[src/rtl/oam_dma_engine_if.sv]
// Bus bundle between the OAM DMA engine and its neighbours: the snooped CPU
// IO write port, the router RDMA read port, the router WDMA write port and
// the status outputs.
interface oam_dma_engine_if;
  logic [15:0] I_IOREG_ADDR;
  logic [7:0]  I_IOREG_DATA;
  logic        I_IOREG_WE_L;
  logic [7:0]  O_DMA_REG;
  logic [15:0] O_RDMA_ADDR;
  logic        O_RDMA_RE_L;
  logic [7:0]  I_RDMA_DATA;
  logic [15:0] O_WDMA_ADDR;
  logic [7:0]  O_WDMA_DATA;
  logic        O_WDMA_WE_L;
  logic        O_DMA_ACTIVE;
  logic        O_DMA_DONE;

  modport master (
    input  I_IOREG_ADDR, I_IOREG_DATA, I_IOREG_WE_L, I_RDMA_DATA,
    output O_DMA_REG, O_RDMA_ADDR, O_RDMA_RE_L, O_WDMA_ADDR, O_WDMA_DATA,
           O_WDMA_WE_L, O_DMA_ACTIVE, O_DMA_DONE
  );

  modport slave (
    output I_IOREG_ADDR, I_IOREG_DATA, I_IOREG_WE_L, I_RDMA_DATA,
    input  O_DMA_REG, O_RDMA_ADDR, O_RDMA_RE_L, O_WDMA_ADDR, O_WDMA_DATA,
           O_WDMA_WE_L, O_DMA_ACTIVE, O_DMA_DONE
  );
endinterface

[src/rtl/oam_dma_engine.sv]
// Game Boy OAM DMA master. A snooped write to the DMA register copies LENGTH
// bytes from {value,8'h00} into OAM through the router's RDMA/WDMA ports.
// Read data returns one cycle after the read strobe and is written the cycle
// after that, so reads and writes overlap with a two-deep pipeline.
module oam_dma_engine #(
  parameter logic [15:0] DMA_REG_ADDR = 16'hFF46,
  parameter logic [15:0] DEST_BASE    = 16'hFE00,
  parameter int          LENGTH       = 160,
  parameter int          START_DELAY  = 1
) (
  input logic              I_CLK,
  input logic              I_RESET,
  oam_dma_engine_if.master bus
);
  localparam int         STAGES   = 2;
  localparam logic [8:0] LAST_RD  = 9'(LENGTH);
  localparam logic [3:0] LAST_DLY = 4'(START_DELAY - 1);

  typedef enum logic [2:0] {IDLE, START, XFER, DRAIN, DONE} state_t;

  state_t          state, state_n;
  logic [3:0]      dly, dly_n;
  logic [8:0]      rd_idx, rd_idx_n, wr_idx, wr_idx_n;
  logic [7:0]      src_hi, src_hi_n, dma_reg, dma_reg_n, wr_data, wr_data_n;
  logic [15:0]     rd_addr, rd_addr_n, wr_addr, wr_addr_n;
  // [0] read strobe this cycle, [1] read data on the bus, [2] write strobe
  logic [STAGES:0] vld_pipe, vld_pipe_n;
  logic            trig, issue;

  // State, counters and registered bus outputs
  always_ff @(posedge I_CLK or posedge I_RESET) begin
    if (I_RESET) begin
      state    <= IDLE;
      dly      <= '0;
      rd_idx   <= '0;
      wr_idx   <= '0;
      src_hi   <= '0;
      dma_reg  <= '0;
      rd_addr  <= '0;
      wr_addr  <= '0;
      wr_data  <= '0;
      vld_pipe <= '0;
    end else begin
      state    <= state_n;
      dly      <= dly_n;
      rd_idx   <= rd_idx_n;
      wr_idx   <= wr_idx_n;
      src_hi   <= src_hi_n;
      dma_reg  <= dma_reg_n;
      rd_addr  <= rd_addr_n;
      wr_addr  <= wr_addr_n;
      wr_data  <= wr_data_n;
      vld_pipe <= vld_pipe_n;
    end
  end

  // Next-state, read issue, write capture and trigger/flush handling
  always_comb begin
    state_n   = state;
    dly_n     = dly;
    rd_idx_n  = rd_idx;
    wr_idx_n  = wr_idx;
    src_hi_n  = src_hi;
    dma_reg_n = dma_reg;
    rd_addr_n = rd_addr;
    wr_addr_n = wr_addr;
    wr_data_n = wr_data;
    issue     = 1'b0;
    trig      = !bus.I_IOREG_WE_L && (bus.I_IOREG_ADDR == DMA_REG_ADDR);

    case (state)
      IDLE:  ;
      START: if (dly == LAST_DLY) begin
               state_n = XFER;
               issue   = 1'b1;
             end else begin
               dly_n = dly + 4'd1;
             end
      // rd_idx counts reads already issued; stop once all LENGTH are out
      XFER:  if (rd_idx == LAST_RD) begin
               state_n = DRAIN;
               dly_n   = '0;
             end else begin
               issue = 1'b1;
             end
      DRAIN: if (dly == 4'd1) state_n = DONE;
             else dly_n = dly + 4'd1;
      DONE:  state_n = IDLE;
      default: state_n = IDLE;
    endcase

    if (issue) begin
      rd_addr_n = {src_hi, 8'h00} + {7'd0, rd_idx};
      rd_idx_n  = rd_idx + 9'd1;
    end

    if (vld_pipe[1]) begin
      wr_data_n = bus.I_RDMA_DATA;
      wr_addr_n = DEST_BASE + {7'd0, wr_idx};
      wr_idx_n  = wr_idx + 9'd1;
    end

    vld_pipe_n = {vld_pipe[STAGES-1:0], issue};

    // A trigger restarts from any state; in-flight bytes are dropped and the
    // outputs keep their last values since no strobe accompanies them.
    if (trig) begin
      dma_reg_n  = bus.I_IOREG_DATA;
      src_hi_n   = (bus.I_IOREG_DATA >= 8'hE0) ? bus.I_IOREG_DATA - 8'h20
                                               : bus.I_IOREG_DATA;
      state_n    = START;
      dly_n      = '0;
      rd_idx_n   = '0;
      wr_idx_n   = '0;
      rd_addr_n  = rd_addr;
      wr_addr_n  = wr_addr;
      wr_data_n  = wr_data;
      vld_pipe_n = '0;
    end
  end

  assign bus.O_DMA_REG    = dma_reg;
  assign bus.O_RDMA_ADDR  = rd_addr;
  assign bus.O_RDMA_RE_L  = !vld_pipe[0];
  assign bus.O_WDMA_ADDR  = wr_addr;
  assign bus.O_WDMA_DATA  = wr_data;
  assign bus.O_WDMA_WE_L  = !vld_pipe[STAGES];
  assign bus.O_DMA_ACTIVE = (state == START) || (state == XFER) || (state == DRAIN);
  assign bus.O_DMA_DONE   = (state == DONE);
endmodule

[src/flat_wrapper.sv]
// flat-port wrapper written by rule: the top's interface ports become plain ports
module oam_dma_engine_flat 
#(
  parameter logic [15:0] DMA_REG_ADDR = 16'hFF46,
  parameter logic [15:0] DEST_BASE    = 16'hFE00,
  parameter int          LENGTH       = 160,
  parameter int          START_DELAY  = 1
)
  (I_CLK, I_RESET, bus_I_IOREG_ADDR, bus_I_IOREG_DATA, bus_I_IOREG_WE_L, bus_I_RDMA_DATA, bus_O_DMA_REG, bus_O_RDMA_ADDR, bus_O_RDMA_RE_L, bus_O_WDMA_ADDR, bus_O_WDMA_DATA, bus_O_WDMA_WE_L, bus_O_DMA_ACTIVE, bus_O_DMA_DONE);
  oam_dma_engine_if bus_i ();
  input logic I_CLK;
  input logic I_RESET;
  input wire logic [$bits(bus_i.I_IOREG_ADDR)-1:0] bus_I_IOREG_ADDR;
  input wire logic [$bits(bus_i.I_IOREG_DATA)-1:0] bus_I_IOREG_DATA;
  input wire logic [$bits(bus_i.I_IOREG_WE_L)-1:0] bus_I_IOREG_WE_L;
  input wire logic [$bits(bus_i.I_RDMA_DATA)-1:0] bus_I_RDMA_DATA;
  output wire logic [$bits(bus_i.O_DMA_REG)-1:0] bus_O_DMA_REG;
  output wire logic [$bits(bus_i.O_RDMA_ADDR)-1:0] bus_O_RDMA_ADDR;
  output wire logic [$bits(bus_i.O_RDMA_RE_L)-1:0] bus_O_RDMA_RE_L;
  output wire logic [$bits(bus_i.O_WDMA_ADDR)-1:0] bus_O_WDMA_ADDR;
  output wire logic [$bits(bus_i.O_WDMA_DATA)-1:0] bus_O_WDMA_DATA;
  output wire logic [$bits(bus_i.O_WDMA_WE_L)-1:0] bus_O_WDMA_WE_L;
  output wire logic [$bits(bus_i.O_DMA_ACTIVE)-1:0] bus_O_DMA_ACTIVE;
  output wire logic [$bits(bus_i.O_DMA_DONE)-1:0] bus_O_DMA_DONE;
  assign bus_i.I_IOREG_ADDR = bus_I_IOREG_ADDR;
  assign bus_i.I_IOREG_DATA = bus_I_IOREG_DATA;
  assign bus_i.I_IOREG_WE_L = bus_I_IOREG_WE_L;
  assign bus_i.I_RDMA_DATA = bus_I_RDMA_DATA;
  assign bus_O_DMA_REG = bus_i.O_DMA_REG;
  assign bus_O_RDMA_ADDR = bus_i.O_RDMA_ADDR;
  assign bus_O_RDMA_RE_L = bus_i.O_RDMA_RE_L;
  assign bus_O_WDMA_ADDR = bus_i.O_WDMA_ADDR;
  assign bus_O_WDMA_DATA = bus_i.O_WDMA_DATA;
  assign bus_O_WDMA_WE_L = bus_i.O_WDMA_WE_L;
  assign bus_O_DMA_ACTIVE = bus_i.O_DMA_ACTIVE;
  assign bus_O_DMA_DONE = bus_i.O_DMA_DONE;
  oam_dma_engine #(.DMA_REG_ADDR(DMA_REG_ADDR), .DEST_BASE(DEST_BASE), .LENGTH(LENGTH), .START_DELAY(START_DELAY)) u_core (.I_CLK(I_CLK), .I_RESET(I_RESET), .bus(bus_i));
endmodule
[config.mk]
export PLATFORM = asap7
export DESIGN_NAME = oam_dma_engine_flat
export DESIGN_NICKNAME = d
export VERILOG_FILES = /design/src/rtl/oam_dma_engine_if.sv /design/src/rtl/oam_dma_engine.sv /design/src/flat_wrapper.sv
export SDC_FILE = /design/constraint.sdc
export NUM_CORES = 1
export LEC_CHECK = 0
export ABC_AREA = 0
export BUFFER_PORTS_ARGS = -buffer_cell BUFx4_ASAP7_75t_R
export CAP_MARGIN = 20
export CORE_UTILIZATION = 55
export CORNER = BC
export DETAILED_ROUTE_END_ITERATION = 16
export PLACE_DENSITY = 0.81
export SYNTH_ARGS = -nofsm -noshare
export SYNTH_HDL_FRONTEND = slang
export SYNTH_SLANG_ARGS = --single-unit
[constraint.sdc]
# times in ps, capacitances in fF
create_clock -name I_CLK -period 278 [get_ports I_CLK]
set_input_delay 27.8 -clock I_CLK [delete_from_list [all_inputs] [get_ports I_CLK]]
set_output_delay 27.8 -clock I_CLK [all_outputs]
set_load 2 [all_outputs]
# Word-level counts from Yosys, hierarchy flattened
# Cells that the tools add are included.
# totals
register_bits	84
latchBits	0
mem_bits_rw	0
mem_bits_ro	0
input_bits	35
output_inout_bits	52
wordCells	65
n_memories	0
# op_classes
n_addsub	6
multipliers	0
div_mod_pow	0
magnitude_cmp	1
n_eq_ne	13
n_shift	0
n_mux	19
bitwise	1
n_reduce_logical	15
# op_table
operator	count
2-to-1 mux 9 bit	4
adder 9 x 1 -> 9 bit (second input constant)	2
adder 16 x 9 -> 16 bit	1
== test 16 bit (second input constant)	1
2-to-1 mux 4 bit	4
2-to-1 mux 3 bit	5
one-hot mux 3 bit (4 select lines)	1
one-hot mux 4 bit (3 select lines)	1
adder 10 x 10 -> 11 bit (first input constant)	1
== test 9 x 8 -> 1 bit (second input constant)	1
!= test 3 x 1 -> 1 bit (second input constant)	3
>= comparator 8 bit (second input constant)	1
2-to-1 mux 8 bit	1
AND reduction 4 bit	2
subtractor 8 x 6 -> 8 bit (second input constant)	1
== test 3 x 2 -> 1 bit (second input constant)	2
!= test 3 x 2 -> 1 bit (second input constant)	2
adder 4 x 1 -> 4 bit (second input constant)	1
== test 4 x 1 -> 1 bit (second input constant)	1
logical NOT 4 bit	1
AND reduction 2 bit	2
nonzero test 2 bit	2
nonzero test 4 bit	1
== test 3 x 1 -> 1 bit (second input constant)	1
9 further kinds	13

# Logic depth before layout (Yosys ltp)
# Gate-level depths: netlist (run 1).
# logic_depth
word_depth	5
depth_mapped	8

# Worst setup path before layout (run 1)
# OpenSTA, ideal clock, no wires.
# synth_path
path_kind	register to register
startpoint	register u_core.rd_idx[4]
endpoint	register u_core.rd_addr[10] (netlist: u_core.bus.O_RDMA_ADDR[10])
arrival_time_ps	198.0
required_ps	263.3
slack_ps	65.3
path_stages_with_launch	9
n_path_buf	2
period_less_slack_ps	212.7
path_cell_list	DFFASRHQNx1 AND2x2 AND5x1 AO21x1 BUFx6f AO21x2 BUFx6f AO21x1 OA21x2
# synth_between
elab_chain_len	4
elab_cells_between_ends	5
classes_between	add/sub (1); eq/ne (1); mux (2); reduce/logical (1)
# synth_rtl
element	line	source
from (decl)	oam_dma_engine.sv:23	logic [8:0] rd_idx, rd_idx_n, wr_idx, wr_idx_n;
from (signal assigned)	oam_dma_engine.sv:46	rd_idx <= rd_idx_n;
parallel branches: the longest is 4 deep, another holds adder 16 x 9 -> 16 bit	n/a	
to (signal assigned)	oam_dma_engine.sv:50	rd_addr <= rd_addr_n;
to (decl)	oam_dma_engine.sv:25	logic [15:0] rd_addr, rd_addr_n, wr_addr, wr_addr_n;
# Parallel ways; which one is timed is not known.
# A chain may end at the register's enable or synchronous reset.

# Final worst setup path (run 1)
# layout_path
startpoint	register u_core.state[0]
endpoint	register u_core.rd_addr[9] (netlist: u_core.bus.O_RDMA_ADDR[9])
# layout_between
elab_chain_len	3
elab_cells_between_ends	4
classes_between	eq/ne (2); mux (1); reduce/logical (1)
# layout_rtl
element	line	source
from (decl)	oam_dma_engine.sv:21	state_t state, state_n;
from (signal assigned)	oam_dma_engine.sv:44	state <= state_n;
== test 3 x 2 -> 1 bit or == test 3 x 1 -> 1 bit (tied branches)	oam_dma_engine.sv:71	case (state)
one-hot mux 1 bit (2 select lines) *	oam_dma_engine.sv:71	
AND reduction 2 bit (no source line) *	n/a	
# Mark *: on every way between the ends. The rest lies on a longest branch, timed or not.

==> impl_metrics.json, run 1 <==
{
  "place_hpwl_microns": 683,
  "grt_pass1_wl_mm": 1.54,
  "max-cap-violations": 0,
  "grt_overflow": 0,
  "cts_setup_buffers": 0,
  "n_antenna_cell": 0,
  "drc_errors": 0,
  "vias_per_cell": 6.11,
  "synth_cell_types": 34,
  "core-area_sq_um": 91.3,
  "crit_type": "flop to flop",
  "grt_pass1_vias": 3307,
  "synth_fa_ha_area_share_pct": 0,
  "cp_max_fo": 23,
  "cts_buffers": 9,
  "place.gp.congestion": 0.551,
  "top_usage_layer": "M2",
  "finClkSkew_ps": 3.80,
  "status": "finished clean",
  "mappedNetlistArea_sq_um": 52.2,
  "vias": 3546,
  "synth_xor_area_share_pct": 4.61,
  "htree_levels": 3,
  "syn_inst": 355,
  "regToRegStartpoint": "u_core.state[0]",
  "setup_viol": 0,
  "die_area_sq_um": 138,
  "rsz0062_at_grt": "no",
  "synth_compound_area_share_pct": 14.2,
  "cts.sinks": 71,
  "firstDrtPassIters": 2,
  "setup_tns_ps": 0,
  "routed-wl-m3_microns": 444,
  "cp.required_ps": 311,
  "layout-drive-gt1-share_pct": 38.4,
  "hold_class": "input pin to flop",
  "ir_drop_mv": 3.31,
  "finalHoldViolations": 0,
  "powerDensity_nw_per_um2": 8480,
  "wl_m4_microns": 109,
  "syn_to_final_growth_pct": 26.6,
  "grt_max_degree": 45,
  "track_usage_pct": 8.47,
  "die_h_microns": 11.7,
  "fin_nets": 541,
  "cts_root_buf": "BUFx2",
  "finalPower_mw": 0.561,
  "drt_iter0_drc": 133,
  "synth-seq-cells": 71,
  "min_from": "bus_I_IOREG_DATA[1]",
  "wl_m2_microns": 337,
  "num_rows": 35,
  "start_util_pct": 57.2,
  "synthSimpleGateAreaFrac_pct": 19.8,
  "clock_latency_ps": 45,
  "dp_cells": 557,
  "fin_crit_ps": 248,
  "grt_util_m2_pct": 19.1,
  "cellLeakagePower_nw": 39.5,
  "clk_path_buf_depth": 2,
  "clkSlewWorstSetupHoldPaths_ps": 25,
  "drv_slew": 0,
  "critPathCaptureType": "flop",
  "syn_avg_cell_area_sq_um": 0.147,
  "final_common_cell": "BUFx4",
  "fillers": 488,
  "synth_comb_area_leader": "simple AND/OR/NAND/NOR gates",
  "io_buffers": 86,
  "use_m4_pct": 3.86,
  "wl_per_cell_microns": 1.60,
  "cts-resized-gates": 0,
  "cts_tree": "done",
  "final_cell_mix": "BUFx4 (86), DFFASRHQNx1 (71), TIEHIx1 (71)",
  "grt_util_m3_pct": 16.1,
  "startpoint": "u_core.state[0]",
  "worstPathArrival_ps": 281,
  "yosys_warnings": 1,
  "start_kind": "flop",
  "tightestPinTransition_ps": 157,
  "final_cell_count_no_fill": 580,
  "fin_util_pct": 72.4,
  "wirelength_microns": 928,
  "fmax_mhz": 4030,
  "io_pins": 87,
  "die_w_microns": 11.7,
  "ys_seq_area_share_pct": 51.5,
  "max_slew_margin_pct": 50.8,
  "ant_nets": 0,
  "fin_crit_sh_pct": 89.3
}
[worst paths after layout]
path | cells after the start | slack [ps] | to
max | 6 | 30 | u_core.bus.O_RDMA_ADDR[9]
min | 3 | 12 | u_core.bus.O_DMA_REG[1]
max reg2reg | 6 | 30 | u_core.bus.O_RDMA_ADDR[9]
min reg2reg | 1 | 38 | u_core.bus.O_WDMA_ADDR[14]
max in group asynchronous | 3 | 187 | u_core.wr_idx[8]
min in group asynchronous | 2 | 13 | u_core.state[2]
[routing by layer]
layer,vias up,part of all wire (%)
M7,-,0
M6,0,0
M5,0,4.0
M4,45,12
M3,222,48
M2,1925,36
M1,1354,-
[state kept, by name, summed over array words and instances, names as in the netlist]
signal / flops
u_core.rd_idx: 9
u_core.bus.O_WDMA_DATA: 8
u_core.state: 3
u_core.bus.O_RDMA_ADDR: 16
u_core.dly: 4
u_core.bus.O_DMA_REG: 8
u_core.src_hi: 1
u_core.vld_pipe: 3
u_core.bus.O_WDMA_ADDR: 10
u_core.wr_idx: 9
[final cells by class]
class                   count  area [sq um]  share of cell area [%]
inverters                  60          2.70                    4.08
clock buffers              13          1.27                    1.92
clock inverters             2         0.160                   0.243
flip-flops and latches     71          26.9                    40.7
repair buffers             98          9.83                    14.9
multi-input cells         195          20.1                    30.4
tie cells                  71          3.11                    4.70
well taps                  70          2.04                    3.09
[logic make-up after synthesis]
| logic type | after synthesis |
|---|---|
| buf+inv | 88 |
| other cells | 1 |
| compound gates | 71 |
| flops | 71 |
| simple gates | 109 |
| xor+xnor | 15 |
[synth_stat cells]
cell type	instances	area, sq um
AO22x2	1	0.146
OR2x6	1	0.175
XNOR2x2	8	1.28
AND3x4	2	0.408
OA211x2	2	0.233
AO21x2	1	0.102
AND4x1	4	0.408
OA21x2	36	3.67
AND2x2	16	1.40
AND5x1	5	0.583
AO21x1	15	1.31
AO32x1	2	0.233
DFFASRHQNx1	71	26.9
BUFx2	21	1.53
NAND3x1	2	0.321
XOR2x2	7	1.12
TIEHIx1	1	0.0437
OAI21x1	5	0.583
AND3x1	10	0.875
NOR2x1	15	1.31
OR5x1	2	0.233
INVx4	1	0.0875
OR4x1	3	0.306
INVx2	1	0.0583
OR3x2	1	0.102
BUFx4f	1	0.117
OR3x1	16	1.40
OR2x2	5	0.437
AOI21x1	8	0.933
BUFx6f	5	0.729
NAND2x1	27	2.36
BUFx3	1	0.0875
INVx1	58	2.54
AOI211x1	1	0.175
[worst max-delay path, stage by stage, from the launching register on]
cell	delay, ps
DFFASRHQNx1	52
INVx1	15
AND5x1	35
NAND3x1	21
AO21x2	48
INVx2	35
OA21x2	23
[stage by stage]
| step | area [sq um] | hold WS (ps) | worst slack, ps |
|---|---|---|---|
| floorplan | 55.3 | 32.7 | 65.3 |
| global placement | 64.1 | 37.8 | 36.4 |
| detailed placement | 64.1 | 37.7 | 33.5 |
| CTS | 65.9 | 0.541 | 31.1 |
| global route | 66.1 | 9.52 | 21.3 |
| finish | 66.1 | 11.9 | 29.8 |
[what timing repair did]
item | CTS | global route
hold buffers | 5 | 3
setup endpoints to repair | 0 | 0
hold endpoints to repair | 5 | 3
[where the power goes]
| group | internal, mW | switching (mW) | total [mW] |
|---|---|---|---|
| logic | 0.0293 | 0.0288 | 0.0581 |
| registers | 0.262 | 0.00209 | 0.264 |
| clock network | 0.105 | 0.133 | 0.238 |
(Power assumes the default switching activity.)
==> inputs of run 2 (changes only) <==
--- a/config.mk
+++ b/config.mk
@@ -8,10 +8,12 @@
 export ABC_AREA = 0
 export BUFFER_PORTS_ARGS = -buffer_cell BUFx4_ASAP7_75t_R
 export CAP_MARGIN = 20
+export CORE_ASPECT_RATIO = 0.7
 export CORE_UTILIZATION = 55
 export CORNER = BC
 export DETAILED_ROUTE_END_ITERATION = 16
 export PLACE_DENSITY = 0.81
+export SKIP_LAST_GASP = 1
 export SYNTH_ARGS = -nofsm -noshare
 export SYNTH_HDL_FRONTEND = slang
 export SYNTH_SLANG_ARGS = --single-unit
==> run 2 against run 1 <==
- design area increased by 0.24%
- worst hold slack got worse by 3.6 ps
- sequential power about the same
- non-clock buffer count unchanged
- final cell count decreased by 1.9%
- first-iteration DRC count decreased by 47%
- fmax about the same
- core utilization increased by 0.52 points
- sequential share of layout area decreased by 0.098 points
- setup slack about the same
- critical path depth unchanged
- critical path type unchanged
- highest routed layer unchanged
==> impl_metrics.json, run 2 (synthesized netlist as in run 1, its figures left out) <==
{
  "largest_register_ffs": 16,
  "cts_buffers": 9,
  "grt_pass1_vias": 3360,
  "cp_num_buf_inv": 2,
  "max_slew_margin_pct": 64.0,
  "clk_path_buf_depth": 2,
  "postLayoutSetupSlackWorst_ps": 29.8,
  "track_usage_pct": 8.90,
  "drc_errors": 0,
  "syn_to_final_growth_pct": 26.9,
  "firstDrtPassIters": 3,
  "max-cap-violations": 0,
  "rsz0062_at_grt": "no",
  "r2r_cells": 6,
  "io_pins": 87,
  "place.gp.congestion": 0.536,
  "wl_per_cell_microns": 1.67,
  "tightestPinTransition_ps": 115,
  "drv_slew": 0,
  "clock_latency_ps": 47,
  "start_kind": "flop",
  "drt_iter0_drc": 70,
  "multi_input_area_sq_um": 20.1,
  "crit_type": "flop to flop",
  "worstPathArrival_ps": 281,
  "setup_viol": 0,
  "cts_root_buf": "BUFx4",
  "htree_levels": 3,
  "final_cell_mix": "BUFx4 (95), DFFASRHQNx1 (71), TIEHIx1 (71)",
  "rr_endpoint": "u_core.bus.O_RDMA_ADDR[9]",
  "cts.sinks": 71,
  "layout-drive-gt1-share_pct": 38.6,
  "path_delay_family": "compound AO/OA/AOI/OAI gates",
  "die_h_microns": 10.2,
  "dp_cells": 545,
  "cts_tree": "done",
  "post_dp_cell_area_sq_um": 63.7,
  "fin_nets": 541,
  "num_rows": 29,
  "final_cell_count_no_fill": 569,
  "seq_area_sq_um": 26.9,
  "reg2reg_slack_ps": 30,
  "setup_tns_ps": 0,
  "n_antenna_cell": 0,
  "core-area_sq_um": 90.9,
  "finClkSkew_ps": 3.25,
  "ant_nets": 0,
  "cp_slowest_stage_delay_ps": 50,
  "critPathCaptureType": "flop",
  "fmax_mhz": 4030,
  "die_w_microns": 13.6,
  "grt_pass1_wl_mm": 1.57,
  "fillers": 448,
  "finalHoldViolations": 0,
  "start_util_pct": 57.5,
  "hold_class": "input pin to async pin",
  "ir_drop_mv": 3.96,
  "clkSlewWorstSetupHoldPaths_ps": 18,
  "status": "finished clean",
  "wirelength_microns": 950,
  "cp.required_ps": 310,
  "cp_max_fo": 23,
  "post-route-cell-area_sq_um": 66.3,
  "place_hpwl_microns": 719,
  "hold_slack_ps": 8.33,
  "fin_crit_ps": 248,
  "regToRegStartpoint": "u_core.state[0]",
  "worstPathCellList": "INVx1, AND5x1, NAND3x1, AO21x2, INVx2, OA21x2",
  "final_common_cell": "BUFx4",
  "vias_per_cell": 6.31,
  "fin_crit_sh_pct": 89.3,
  "grt_max_degree": 38,
  "die_area_sq_um": 139,
  "grt_overflow": 0,
  "powerDensity_nw_per_um2": 9470,
  "cts_setup_buffers": 0,
  "vias": 3591,
  "startpoint": "u_core.state[0]",
  "cellLeakagePower_nw": 39.9,
  "io_buffers": 86,
  "pre_cts_ws_ps": 34.6,
  "crit_slowest_cell": "DFFASRHQNx1"
}
run 2: what timing repair did:
| item | CTS | global route |
|---|---|---|
| hold endpoints to repair | 6 | 2 |
| hold buffers | 6 | 2 |
| gates resized for setup | 0 | 0 |
run 2: through the flow:
step           util [%]  power, mW
4_1_cts            72.8      0.629
3_3_place_gp       70.1      0.328
5_1_grt            72.9      0.644
3_5_place_dp       70.1      0.328
6_report           72.9      0.628
2_1_floorplan         -      0.301
run 2: final cells by class:
class / count / share of cell area, %
clock buffers: 13 / 2.62
clock inverters: 3 / 0.396
inverters: 60 / 4.07
multi-input cells: 195 / 30.3
flip-flops and latches: 71 / 40.6
well taps: 58 / 2.55
tie cells: 71 / 4.68
repair buffers: 98 / 14.7
run 2: power by group:
group          internal, mW  leakage (nW)  total [mW]  switching, mW
clock                 0.164          1.64       0.304          0.140
combinational        0.0293          30.3      0.0581         0.0288
sequential            0.263          7.93       0.265        0.00215
run 2: worst max path at each step:
stage / endpoint / slack (ps) / cells after the start
global route: u_core.bus.O_RDMA_ADDR[8] / 25 / 6
detailed placement: u_core.bus.O_RDMA_ADDR[8] / 35 / 7
CTS: u_core.bus.O_RDMA_ADDR[9] / 33 / 6
finish: u_core.bus.O_RDMA_ADDR[9] / 30 / 6
floorplan: u_core.bus.O_RDMA_ADDR[10] / 65 / 8
global placement: u_core.bus.O_RDMA_ADDR[10] / 37 / 7
run 2: worst reg2reg max path, stage by stage (launching register included):
cell and delay (ps):
DFFASRHQNx1 50, INVx1 16, AND5x1 35, NAND3x1 21, AO21x2 49, INVx2 39, OA21x2 24
run 2: per-layer routing:
metal	vias up	global-route usage, %	share of wire (%)	wire [microns]
M7	-	0	0	0
M6	0	0	0	0
M5	0	2.76	3.4	32
M4	47	4.78	11	109
M3	226	16.9	48	454
M2	1963	19.6	37	354
M1	1355	-	-	-
==> inputs of run 3 (changes only) <==
--- a/config.mk
+++ b/config.mk
@@ -9,10 +9,9 @@
 export BUFFER_PORTS_ARGS = -buffer_cell BUFx4_ASAP7_75t_R
 export CAP_MARGIN = 20
 export CORE_ASPECT_RATIO = 0.7
-export CORE_UTILIZATION = 55
+export CORE_UTILIZATION = 26
 export CORNER = BC
 export DETAILED_ROUTE_END_ITERATION = 16
-export PLACE_DENSITY = 0.81
 export SKIP_LAST_GASP = 1
 export SYNTH_ARGS = -nofsm -noshare
 export SYNTH_HDL_FRONTEND = slang
==> constraint.sdc (replaced) <==
# times in ps, capacitances in fF
create_clock -name I_CLK -period 225 [get_ports I_CLK]
set_input_delay 22.5 -clock I_CLK [delete_from_list [all_inputs] [get_ports I_CLK]]
set_output_delay 22.5 -clock I_CLK [all_outputs]
set_load 2 [all_outputs]
==> run 3 against run 2 <==
- worst hold slack lost 2.8 ps
- combinational power grew 28%
- flip-flop and latch count is the same
- critical endpoint is now u_core.bus.O_RDMA_ADDR[0]
- register-to-register slack lost 19 ps
- first-iteration DRC count shrank 8.6%
- design area grew 4.4%
- global-route usage shrank 3.7 points
- core utilization shrank 38 points
- fmax grew 16%
- sequential share of layout area shrank 1.7 points
==> impl_metrics.json, run 3 (synthesized netlist as in run 1, its figures left out) <==
{
  "status": "finished clean",
  "io_buffers": 86,
  "r2r_cells": 7,
  "clk_path_buf_depth": 2,
  "die_area_sq_um": 262,
  "cellLeakagePower_nw": 43.2,
  "cts-resized-gates": 0,
  "worstPathArrival_ps": 248,
  "post_dp_cell_area_sq_um": 66.8,
  "place_hpwl_microns": 830,
  "critPathCaptureType": "flop",
  "largest_register_ffs": 16,
  "cts.sinks": 71,
  "fmax_mhz": 4660,
  "cp.required_ps": 259,
  "grt_pass1_vias": 3615,
  "wl_per_cell_microns": 1.73,
  "grt_pass1_wl_mm": 1.74,
  "rsz0062_at_grt": "no",
  "vias": 3669,
  "holdPathStages": 3,
  "die_w_microns": 18.9,
  "drt_iter0_drc": 64,
  "finalHoldViolations": 0,
  "crit_type": "flop to flop",
  "ir_drop_mv": 3.54,
  "finalPower_mw": 0.747,
  "cp_max_fo": 14,
  "final_common_cell": "BUFx4",
  "start_util_pct": 26.6,
  "cts_setup_buffers": 0,
  "n_antenna_cell": 0,
  "clkSlewWorstSetupHoldPaths_ps": 18,
  "drc_errors": 0,
  "fin_util_pct": 35.3,
  "grt_overflow": 0,
  "io_pins": 87,
  "syn_to_final_growth_pct": 32.6,
  "tightestPinTransition_ps": 77.1,
  "die_h_microns": 13.9,
  "cts_tree": "done",
  "fin_nets": 568,
  "fin_crit_ps": 214,
  "layout-drive-gt1-share_pct": 41.5,
  "ant_nets": 0,
  "finClkSkew_ps": 2.78,
  "max_slew_margin_pct": 75.9,
  "cts_root_buf": "BUFx4",
  "post-route-cell-area_sq_um": 69.2,
  "track_usage_pct": 5.21,
  "wirelength_mm": 1.08,
  "htree_levels": 3,
  "clock_latency_ps": 48,
  "powerDensity_nw_per_um2": 10800,
  "cts_buffers": 9,
  "setup_tns_ps": 0,
  "fin_crit_sh_pct": 95.3,
  "setup_viol": 0,
  "core-area_sq_um": 196,
  "start_kind": "flop",
  "firstDrtPassIters": 3,
  "vias_per_cell": 5.89,
  "max-cap-violations": 0,
  "hold_class": "input pin to flop",
  "num_rows": 43,
  "place.gp.congestion": 0.567,
  "grt_max_degree": 39,
  "final_cell_mix": "BUFx4 (95), DFFASRHQNx1 (71), TIEHIx1 (71)",
  "drv_slew": 0
}
run 3: worst paths after layout:
kind	start	end	slack, ps
max	u_core.state[0]	u_core.bus.O_RDMA_ADDR[0]	11
max reg2reg	u_core.state[0]	u_core.bus.O_RDMA_ADDR[0]	11
min in group asynchronous	I_RESET	u_core.bus.O_DMA_REG[4]	9
min reg2reg	u_core.bus.O_WDMA_ADDR[14]	u_core.bus.O_WDMA_ADDR[14]	40
min	bus_I_IOREG_DATA[6]	u_core.bus.O_DMA_REG[6]	6
max in group asynchronous	I_RESET	u_core.dly[3]	159
run 3: power breakdown:
part | switching [mW] | internal [mW]
Combinational | 0.0370 | 0.0376
Clock | 0.179 | 0.166
Sequential | 0.00212 | 0.325
Total | 0.218 | 0.528
run 3: area by class of cell:
class,count,area (sq um)
Inverter,60,2.70
Multi-Input combinational cell,195,20.1
Sequential cell,71,26.9
Tap cell,86,2.51
Clock inverter,4,0.335
Tie cell,71,3.11
Clock buffer,11,1.39
Timing Repair Buffer,125,12.2
Fill cell,965,127
run 3: stage by stage:
stage / setup WS, ps / std cells / hold slack, ps
after floorplan: 12.3 / 425 / 27.4
after global placement: 15.5 / 598 / 37.2
after detailed placement: 13.9 / 598 / 37.1
after CTS: 11.4 / 623 / 3.23
after global routing: 5.20 / 623 / 1.04
final: 10.6 / 623 / 5.55
run 3: critical path: stages, from the launching register on:
cell         delay (ps)
DFFASRHQNx1          50
INVx1                15
AND5x1               35
NAND3x1              10
AO21x2               33
BUFx3                28
AND2x2               18
AOI21x1               9
run 3: repair_timing:
| item | CTS | global route |
|---|---|---|
| hold endpoints to repair | 17 | 0 |
| setup endpoints to repair | 0 | 0 |
| hold buffers | 10 | 0 |
run 3: routing by layer:
metal	up-vias	global-route usage, %	share of wire, %	wire length [microns]
M2	2019	12.2	43	459
M1	1408	-	-	-
M5	0	1.90	4.0	43
M6	0	0	0	0
M3	187	9.23	44	480
M7	-	0	0	0
M4	55	2.45	9.0	97
